$ cat src/rtl/qeciphy_tx_scheduler.sv
// Round-robin scheduler sharing the QECIPHY TX AXI-Stream among NUM_REQ requesters.
// Grants bounded bursts, registers the outgoing beat and flushes it when the link drops.
module qeciphy_tx_scheduler #(
    parameter int NUM_REQ   = 4,
    parameter int DATA_W    = 64,
    parameter int MAX_BURST = 16
) (
    input  logic                      ACLK,
    input  logic                      ARST,
    input  logic                      LINK_READY,
    input  logic [NUM_REQ*DATA_W-1:0] REQ_TDATA,
    input  logic [NUM_REQ-1:0]        REQ_TVALID,
    output logic [NUM_REQ-1:0]        REQ_TREADY,
    output logic [DATA_W-1:0]         TX_TDATA,
    output logic                      TX_TVALID,
    input  logic                      TX_TREADY,
    output logic [NUM_REQ-1:0]        GRANT,
    output logic [15:0]               FLUSH_CNT
);

    localparam int PW = $clog2(NUM_REQ);

    localparam logic [1:0] S_DOWN  = 2'd0;
    localparam logic [1:0] S_IDLE  = 2'd1;
    localparam logic [1:0] S_BURST = 2'd2;

    logic [1:0]         state;
    logic [NUM_REQ-1:0] grant_q;
    logic [PW-1:0]      ptr;
    logic [7:0]         bcnt;
    logic [DATA_W-1:0]  tx_data;
    logic               tx_valid;
    logic [15:0]        flush_cnt;

    logic               slot_free;
    logic               in_burst;
    logic               gnt_valid;
    logic               accept;
    logic               burst_full;
    logic               found;
    logic [PW-1:0]      pick;
    logic [DATA_W-1:0]  sel_data;

    // Output slot can take a new beat when empty or draining this cycle.
    assign slot_free  = !tx_valid || TX_TREADY;
    // Link loss kills the handshake in the same cycle it is seen.
    assign in_burst   = (state == S_BURST) && LINK_READY;
    assign gnt_valid  = |(REQ_TVALID & grant_q);
    assign accept     = in_burst && slot_free && gnt_valid;
    assign burst_full = ({1'b0, bcnt} + 9'd1) == 9'(MAX_BURST);

    // Ready never looks at REQ_TVALID, so requesters may wait on it safely.
    assign REQ_TREADY = grant_q & {NUM_REQ{in_burst && slot_free}};
    assign GRANT      = LINK_READY ? grant_q : '0;
    assign TX_TDATA   = tx_data;
    assign TX_TVALID  = tx_valid;
    assign FLUSH_CNT  = flush_cnt;

    // Round-robin pick: first valid above ptr, then wrap to indices 0..ptr.
    always_comb begin
        pick  = ptr;
        found = 1'b0;
        for (int i = 0; i < NUM_REQ; i++) begin
            if (!found && REQ_TVALID[i] && (i > int'(ptr))) begin
                found = 1'b1;
                pick  = PW'(i);
            end
        end
        for (int i = 0; i < NUM_REQ; i++) begin
            if (!found && REQ_TVALID[i] && (i <= int'(ptr))) begin
                found = 1'b1;
                pick  = PW'(i);
            end
        end
    end

    // Data mux driven by the one-hot grant.
    always_comb begin
        sel_data = '0;
        for (int i = 0; i < NUM_REQ; i++) begin
            if (grant_q[i]) sel_data = REQ_TDATA[i*DATA_W +: DATA_W];
        end
    end

    // Link/arbitration state machine: DOWN -> IDLE -> BURST -> IDLE ...
    always_ff @(posedge ACLK or posedge ARST) begin
        if (ARST) begin
            state   <= S_DOWN;
            grant_q <= '0;
            ptr     <= PW'(NUM_REQ - 1);
            bcnt    <= '0;
        end else if (!LINK_READY) begin
            state   <= S_DOWN;
            grant_q <= '0;
            bcnt    <= '0;
        end else begin
            case (state)
                S_DOWN: state <= S_IDLE;
                S_IDLE: begin
                    if (found) begin
                        grant_q <= NUM_REQ'(1) << pick;
                        ptr     <= pick;
                        bcnt    <= '0;
                        state   <= S_BURST;
                    end
                end
                S_BURST: begin
                    if (accept) bcnt <= bcnt + 8'd1;
                    // Full burst or a grantee with nothing to send ends the grant.
                    if ((accept && burst_full) || (slot_free && !gnt_valid)) begin
                        grant_q <= '0;
                        state   <= S_IDLE;
                    end
                end
                default: begin
                    grant_q <= '0;
                    state   <= S_DOWN;
                end
            endcase
        end
    end

    // Output beat register: hold while stalled, load on accept, drop on link loss.
    always_ff @(posedge ACLK or posedge ARST) begin
        if (ARST) begin
            tx_data   <= '0;
            tx_valid  <= 1'b0;
            flush_cnt <= '0;
        end else if (!LINK_READY) begin
            // A beat already taken by the PHY this cycle is not a loss.
            if (tx_valid && !TX_TREADY && (flush_cnt != 16'hFFFF))
                flush_cnt <= flush_cnt + 16'd1;
            tx_valid <= 1'b0;
        end else if (accept) begin
            tx_data  <= sel_data;
            tx_valid <= 1'b1;
        end else if (TX_TREADY) begin
            tx_valid <= 1'b0;
        end
    end

endmodule

$ cat config.mk
export PLATFORM = asap7
export DESIGN_NAME = qeciphy_tx_scheduler
export DESIGN_NICKNAME = d
export VERILOG_FILES = /design/src/rtl/qeciphy_tx_scheduler.sv
export SDC_FILE = /design/constraint.sdc
export NUM_CORES = 1
export LEC_CHECK = 0
export BUFFER_PORTS_ARGS = -buffer_cell BUFx2_ASAP7_75t_R
export CAP_MARGIN = 15
export CORE_MARGIN = 1
export CORE_UTILIZATION = 50
export CORNER = TC
export CTS_BUF_LIST = BUFx8_ASAP7_75t_R BUFx16f_ASAP7_75t_R
export DETAILED_ROUTE_END_ITERATION = 10
export GPL_ROUTABILITY_DRIVEN = 0
export GPL_TIMING_DRIVEN = 0
export PLACE_DENSITY = 0.85
export RECOVER_POWER = 25
export SETUP_SLACK_MARGIN = 10.0
export SLEW_MARGIN = 20
export SYNTH_ARGS = -nofsm -noshare
export SYNTH_HDL_FRONTEND = slang
export SYNTH_SLANG_ARGS = --single-unit
$ cat constraint.sdc
# times in ps, capacitances in fF
create_clock -name ACLK -period 1350 [get_ports ACLK]
set_clock_uncertainty 20 [all_clocks]
set_input_delay 270 -clock ACLK [delete_from_list [all_inputs] [get_ports ACLK]]
set_output_delay 270 -clock ACLK [all_outputs]
set_load 0.5 [all_outputs]
==> metrics.txt, run 1 <==
outcome=finished, final reports clean; first-pass GRT wire length=around 4400 µm; crit path kind=primary input to primary output; RSZ-0062 raised after global routing=false; CP dominant cell by count=BUFx2; fin. max-slew vios=0; Yosys Warn Count=1; critical path's slowest cell=AND4x1; die height=15.5 µm; crit path cell chain=BUFx2 -> OR2x2 -> AND4x1 -> AND2x2 -> BUFx2; critical path capture point type=primary output; Ports=approximately 350; predominant post-synthesis flop cell=DFFASRHQNx1; share of cells above drive strength 1=around 54%; total clock sinks=97; Finish-stage setup viols=0; grt ovf=0; most frequent cells in the layout=BUFx2 (409), INVx1 (101), DFFASRHQNx1 (97), TIEHIx1 (97), AO21x1 (76); H-tree Lvls=3; max cap viols=0; Async SR Flop Fraction=100%; Total Nets Final=1371; routed vias/inst=7.44; filler cell count=1005; CP max stage delay=53 ps; Mean Syn Cell Area=~0.14 µm²; post-route design area=126 µm²; CP required=1060 ps; setup TNS=0 ps; Iter 0 DRT Violations=280; storage element area=around 37 µm²; pwr/cell area=2350 mW/mm²; Buffers on Ports=351; DRT antenna net count=0; peak supply drop=0.932 mV; Seq/Total Area, Yosys=40.3%; Peak Freq=1430 MHz; Setup Fix Bufs, Post-CTS=0; Yosys top cell area share=40.3%; Residual DRC=0; CTS tree=done; Horiz. Die Dim=15.5 µm; Multi-input gate area=45.8 µm²; CTS resizes=0; detailed-route via count=9005; core area=178 µm²; DIE AREA=241 µm²; CTS root buffer=BUFx8; Unique masters post-synth=29; placed cell areas=approximately 120 µm²; final worst path period need=700 ps; worst skew pair latency=57 ps; final hold vios=0; CP Data Arrival Time=410 ps; Total Routed Length=between 2000 and 3000 µm; crit start category=primary input; Synth Cell Area=approximately 91 µm²; Syn Inst Count=around 650; Tot GR Track Use=14.2%; CTS Buf Count=9; period utilization=51.9%; routed length per placed instance=2.39 µm; peak fanout along the critical path=6; Relative slew margins=between 15 and 20%; family with the most delay on the worst path=simple AND/OR/NAND/NOR gates; diodes inserted=0; area leader, netlist=DFFASRHQNx1; Pleak=0.103 µW; actual slew at the worst max-slew pin=between 200 and 300 ps; commonest non-fill, non-tap cell in the layout=BUFx2; P&R area growth vs syn=38.6%; largest net degree at the start of global routing=40; vias in the first global route=8307; clock slew at reported path FFs=22 ps; Worst Hold Class=flop to flop; Rows=between 40 and 50; register bit total from synthesis=97; Critical path buffers and inverters=2; HPWL Detailed=between 2000 and 2500 µm; CTS Hold Bufs=0; Longest Clk Path Bufs=2; Initial Utilization=51.3%; Synth area leaders=DFFASRHQNx1 (40%), AO221x1 (11%), OA22x2 (11%), OA211x2 (8.9%), AO21x1 (7.3%); 1st-pass router iterations=4
## stage by stage
stage          hold WS [ps]  setup slack, ps  utilization, %  power (µW)  std cells
4_1_cts                42.2              651            71.5         299       1210
2_1_floorplan          37.0              688               -         190        743
3_5_place_dp           42.7              652            70.1         242       1194
6_report               41.3              650            71.1         298       1210
5_1_grt                44.0              647            71.1         308       1210
3_3_place_gp           39.7              562            69.7         239       1192
## cells in the mapped netlist, types with 8 or more instances
cell type / number
AND2x2: 18
AND3x1: 9
AO21x1: 76
AO221x1: 68
BUFx2: 56
DFFASRHQNx1: 97
INVx1: 101
NAND2x1: 8
NOR2x1: 12
OA211x2: 70
OA22x2: 66
OAI21x1: 8
OR3x1: 13
XNOR2x2: 8
## power by group
part | switching, µW | total (µW) | internal (µW)
clock | 32.2 | 57.8 | 25.6
sequential | 8.61 | 110 | 101
combinational | 55.4 | 130 | 74.6
total | 96.2 | 298 | 201
## kinds of logic after synthesis
logic type	synth area share, %
AOI/OAI and AO/OA	40.6
xor gates and xnor gates	1.60
DFF	40.3
and+or+nand+nor	8.00
other	0.0479
buffers and inverters	9.50
## final timing paths
path / from / to / slack [ps] / depth (start not counted)
min in group asynchronous: ARST / TX_TDATA[59] / 251 / 2
max in group asynchronous: ARST / ptr[0] / 855 / 3
worst max-delay path: TX_TREADY / REQ_TREADY[3] / 650 / 5
worst min-delay path: FLUSH_CNT[14] / FLUSH_CNT[15] / 41 / 1
worst min register to register: FLUSH_CNT[14] / FLUSH_CNT[15] / 41 / 1
worst max register to register: TX_TVALID / TX_TDATA[47] / 1010 / 7
## routing by layer
metal / share of wire, % / GRT usage (%) / routed length (µm) / up-vias
M1: - / - / - / 3236
M5: 9.0 / 7.59 / 259 / 0
M7: 0 / 0 / 0 / -
M2: 31 / 30.9 / 910 / 4623
M3: 44 / 26.1 / 1270 / 914
M6: 0 / 0 / 0 / 0
M4: 15 / 5.54 / 445 / 232
## registers in the layout (all words and copies together), names as in the netlist
signal and cells:
TX_TVALID 1, FLUSH_CNT 16, bcnt 8, grant_q 4, ptr 2, TX_TDATA 64, state 2
## final cells by class
class	count	area share, %
well taps	98	2.26
repair buffers	353	20.3
flip-flops and latches	97	29.1
multi-input cells	390	36.2
inverters	101	3.49
clock buffers	9	1.24
tie cells	97	3.35
plain buffers	58	3.37
clock inverters	7	0.680
(Power assumes the default switching activity.)
==> run 2, diff against run 1 <==
CORE_UTILIZATION = 44   (was 50)
PLACE_DENSITY = 0.79   (was 0.85)
clock period = 620 ps   (was 1350 ps; I/O delays follow)
==> metrics.txt, run 2 (synthesized netlist as in run 1, its figures left out) <==
max FFs per register=64 (unchanged); filler cell count=1160 (+15%); Iter 0 DRT Violations=311 (+11%); Residual DRC=0 (unchanged); setup TNS=0 ps (unchanged); largest net degree at the start of global routing=35 (-13%); share of cells above drive strength 1=54.1% (unchanged); CP Data Arrival Time=487 ps (+77 ps); CTS Hold Bufs=0 (unchanged); CTS tree=done; crit path kind=primary input to async pin; Horiz. Die Dim=16.4 µm (+5.8%); detailed-route via count=8930 (-0.83%); Initial Utilization=44.4% (-6.9 points); actual slew at the worst max-slew pin=295 ps (+29.4 ps); period utilization=between 60% and 70%; r2r endpoint=TX_TDATA[48]; Comb pwr share=43.2% (-0.5 points); switching share of power=32.6% (+0.30 points); Setup Fix Bufs, Post-CTS=0 (unchanged); Ports=353 (unchanged); clock slew at reported path FFs=21 ps (about the same); reg2reg start=TX_TVALID; RSZ-0062 raised after global routing=false; CP max stage delay=118 ps (+65 ps); fin. max-slew vios=0 (unchanged); crit start category=primary input; CP required=680 ps (-380 ps); CTS resizes=0 (unchanged); grt ovf=0 (unchanged); WP depth=4 (-1); storage element area=36.8 µm² (unchanged); M3 WL=1280 µm (+0.16%); final hold vios=0 (unchanged); M4 WL=412 µm (-7.4%); wl on M2=981 µm (+7.8%); Multi-input gate area=45.8 µm² (unchanged); Setup crit end=TX_TDATA[23]; post-route design area=127 µm² (+0.45%); die height=16.4 µm (+5.8%); final worst path period need=427 ps; routed length per placed instance=2.40 µm (+0.51%); H-tree Lvls=3 (unchanged); Clk pwr share=20.3% (+0.9 points); Longest Clk Path Bufs=2 (unchanged); 1st-pass router iterations=5 (+1); routed vias/inst=7.33 (-1.5%); vias in the first global route=8237 (-0.84%); peak fanout along the critical path=34 (+28); P&R area growth vs syn=39.2%; CTS Buf Count=9 (unchanged); DIE AREA=269 µm² (+12%); sequential share of power=36.5% (-0.4 points); Peak Freq=roughly 2300 MHz; placed cell areas=125 µm² (about the same); critical path capture point type=async pin; critical path's slowest cell=INVx1; DRT antenna net count=0 (unchanged); Worst Hold Class=flop to flop; Tot GR Track Use=12.7% (-1.4 points); CTS root buffer=BUFx8; commonest non-fill, non-tap cell in the layout=BUFx2; Critical path origin=ARST; Hold Path Stages=1 (unchanged); max cap viols=0 (unchanged); Fin Hold WS=40.2 ps (-1.06 ps); Rows=53 (+8.2%); first-pass GRT wire length=4290 µm (-1.6%); CP dominant cell by count=BUFx2; total clock sinks=97 (unchanged); Total Nets Final=1371 (unchanged); Relative slew margins=7.84% (-9.2 points); peak supply drop=1.79 mV (+92%); Total Routed Length=2920 µm (+1.2%); core area=206 µm² (+16%); worst skew pair latency=58 ps (about the same); setup ws final=193 ps (-457 ps); slack of the worst reg-to-reg path=278 ps (-732 ps); sw power=213 µW (+120%); diodes inserted=0 (unchanged); Finish-stage setup viols=0 (unchanged); HPWL Detailed=2320 µm (-0.22%); P_int=440 µW (+120%); pre-CTS setup slack=213 ps (-439 ps); family with the most delay on the worst path=buffers and inverters; crit path cell chain=BUFx2 -> INVx1 -> BUFx2 -> BUFx2; outcome=finished, final reports clean; Buffers on Ports=351 (unchanged); pwr/cell area=5140 mW/mm² (+120%); Design Power=653 µW (+120%); Pleak=0.103 µW (+0.18%); Critical path buffers and inverters=4 (+2); most frequent cells in the layout=BUFx2 (409), INVx1 (101), DFFASRHQNx1 (97), TIEHIx1 (97), AO21x1 (76); r2r worst-path depth=7 (unchanged)
run 2: cell types whose count changed in the layout (fill, tap and decap cells not counted), sizes merged:
| cell | previous run | this run |
|---|---|---|
| CKINVDC | 1 | 2 |
| INV | 107 | 106 |
run 2: metrics by stage:
step | cells | utilization, %
4_1_cts | 1218 | 62.1
5_1_grt | 1218 | 61.8
2_1_floorplan | 743 | -
3_3_place_gp | 1200 | 60.4
6_report | 1218 | 61.8
3_5_place_dp | 1202 | 60.7
run 2: worst min path at each step:
| stage | from | end |
|---|---|---|
| 6_report | FLUSH_CNT[15] | FLUSH_CNT[15] |
| 5_1_grt | FLUSH_CNT[15] | FLUSH_CNT[15] |
| 4_1_cts | FLUSH_CNT[15] | FLUSH_CNT[15] |
| 3_5_place_dp | FLUSH_CNT[15] | FLUSH_CNT[15] |
| 3_3_place_gp | FLUSH_CNT[15] | FLUSH_CNT[15] |
| 2_1_floorplan | FLUSH_CNT[15] | FLUSH_CNT[15] |
run 2: worst reg2reg max path, stage by stage (launching register included):
cell	delay (ps)
DFFASRHQNx1	70
OR2x2	31
AND4x1	54
OAI21x1	31
BUFx3	37
BUFx2	39
AO21x1	28
OA22x2	26
run 2: area by class of cell:
cell class | instances | share of cell area, %
inverter | 101 | 3.48
buffer | 58 | 3.35
clock inverter | 7 | 0.941
multi-input combinational | 390 | 36.0
timing repair buffer | 353 | 20.3
tap | 106 | 2.43
clock buffer | 9 | 1.24
sequential | 97 | 28.9
tie | 97 | 3.34
run 2: routing by layer:
layer / GRT usage (%) / part of all wire, % / up-vias
M3: 23.5 / 44 / 808
M4: 4.37 / 14 / 231
M1: - / - / 3237
M6: 0 / 0 / 0
M5: 6.24 / 8.7 / 0
M7: 0 / 0 / -
M2: 28.8 / 34 / 4654
run 2: power groups by stage:
stage          sequential [µW]  clock, µW  combinational (µW)
2_1_floorplan              241          0                 172
3_3_place_gp               243          0                 279
3_5_place_dp               243          0                 283
4_1_cts                    239        135                 284
5_1_grt                    241        140                 296
6_report                   239        133                 282
==> run 3, diff against run 2 <==
CORE_UTILIZATION = 48   (was 44)
PLACE_DENSITY = 0.82   (was 0.79)
clock period = 398 ps   (was 620 ps; I/O delays follow)
==> metrics.txt, run 3 (synthesized netlist as in run 1, its figures left out) <==
outcome=finished, final reports clean; total clock sinks=97 (unchanged); Residual DRC=0 (unchanged); CP max stage delay=63 ps (-54 ps); hold_sp=LINK_READY; crit start category=flop; Rows=50 (-5.7%); Initial Utilization=49.3% (+4.9 points); CTS Buf Count=9 (unchanged); Ports=353 (unchanged); critical path's slowest cell=DFFASRHQNx1; DRT antenna net count=0 (unchanged); Buffers on Ports=351 (unchanged); Critical path buffers and inverters=4 (unchanged); peak fanout along the critical path=10 (-71%); die height=15.8 µm (-3.7%); slack of the worst reg-to-reg path=57 ps (-221 ps); family with the most delay on the worst path=buffers and inverters; Finish-stage setup viols=0 (unchanged); vias in the first global route=8360 (+1.5%); detailed-route via count=9013 (+0.93%); P&R area growth vs syn=39.3% (about the same); pwr/cell area=8010 mW/mm² (+56%); Hold Path Stages=2 (+1); share of cells above drive strength 1=54.1% (unchanged); CTS Hold Bufs=0 (unchanged); routed vias/inst=7.44 (+1.4%); CP dominant cell by count=BUFx2; Peak Freq=2670 MHz; fin. max-slew vios=0 (unchanged); Worst Hold Class=primary input to flop; H-tree Lvls=3 (unchanged); Horiz. Die Dim=15.8 µm (-3.7%); Iter 0 DRT Violations=352 (+13%); critical path capture point type=primary output; actual slew at the worst max-slew pin=306 ps (+11.3 ps); Pleak=0.104 µW (+0.48%); worst skew pair latency=57 ps (about the same); first-pass GRT wire length=4310 µm (+0.61%); CP Data Arrival Time=275 ps (-212 ps); period utilization=94.1%; crit path kind=flop to primary output; max FFs per register=64 (unchanged); r2r worst-path depth=7 (unchanged); max cap viols=0 (unchanged); peak supply drop=2.99 mV (+67%); grt ovf=0 (unchanged); Tot GR Track Use=13.7% (+1.0 points); Design Power=1020 µW (+56%); final hold vios=0 (unchanged); Total Nets Final=1371 (unchanged); r2r endpoint=TX_TDATA[45]; setup ws final=23.7 ps (-169 ps); core area=185 µm² (-9.9%); pre-CTS setup slack=36.9 ps (-176 ps); largest net degree at the start of global routing=39 (+11%); filler cell count=1053 (-9.2%); setup TNS=0 ps (unchanged); HPWL Detailed=2360 µm (+1.6%); reg2reg start=TX_TVALID; Setup Fix Bufs, Post-CTS=0 (unchanged); 1st-pass router iterations=4 (-1); Worst Hold Endpoint=TX_TVALID; final worst path period need=374 ps; Finished Core Util=68.7% (+6.8 points); routed length per placed instance=2.45 µm (+2.1%); CP required=298 ps (-381 ps); DIE AREA=249 µm² (-7.3%); commonest non-fill, non-tap cell in the layout=BUFx2; CTS root buffer=BUFx8; clock slew at reported path FFs=21 ps (about the same); diodes inserted=0 (unchanged); CTS tree=done; Longest Clk Path Bufs=2 (unchanged); Total Routed Length=2970 µm (+1.6%); Relative slew margins=4.32% (-3.5 points); crit path cell chain=INVx1 -> BUFx2 -> BUFx2 -> AND2x2 -> BUFx2; RSZ-0062 raised after global routing=false; most frequent cells in the layout=BUFx2 (407), INVx1 (101), DFFASRHQNx1 (97), TIEHIx1 (97), AO21x1 (76)
[run 3: how the worst max path moves through the flow]
stage	from	cells past startpoint	slack (ps)	to
final	grant_q[1]	5	24	REQ_TREADY[1]
after CTS	grant_q[2]	5	19	REQ_TREADY[2]
after global placement	TX_TREADY	8	37	TX_TDATA[45]
after floorplan	FLUSH_CNT[0]	5	71	FLUSH_CNT[15]
after global routing	grant_q[1]	5	11	REQ_TREADY[1]
after detailed placement	TX_TREADY	8	37	TX_TDATA[45]
[run 3: per-stage QoR]
stage	hold slack [ps]	instances	instance area (µm²)
final	33.0	1212	127
after global routing	30.6	1212	127
after CTS	18.1	1212	128
after detailed placement	40.2	1196	125
after global placement	39.7	1194	124
after floorplan	37.0	743	95.5
[run 3: routing by layer]
layer	wire (µm)	GRT usage (%)	part of all wire (%)	vias up
M7	0	0	0	-
M5	278	7.32	9.4	6
M2	954	30.5	32	4626
M4	457	5.18	15	234
M1	-	-	-	3236
M6	0	0	0	6
M3	1280	25.2	43	905
[run 3: layout make-up]
cell class	instances	area [µm²]	area share, %
clock buffer	10	1.75	1.38
tie	97	4.24	3.34
clock inverter	6	1.01	0.791
buffer	58	4.27	3.36
sequential	97	36.8	28.9
tap	100	2.92	2.29
inverter	101	4.42	3.47
timing repair buffer	353	26.0	20.4
multi-input combinational	390	45.8	36.0
[run 3: repair_timing]
action	4_1_cts	5_1_grt
hold endpoints to repair	0	0
endpoints found under the setup margin	0	2
gates resized for setup	0	1
[run 3: worst reg2reg max path: cells and delay by family (launching register included)]
family	cells	stage delay [ps]
flops	1	70
simple gates	2	85
compound gates	3	87
buf+inv	2	75
[run 3: where the power goes]
group,leakage [µW],internal (µW),switching [µW]
Clock,0.00311,94.4,110
Sequential,0.0152,343,28.6
Combinational,0.0856,254,188
Total,0.104,691,326
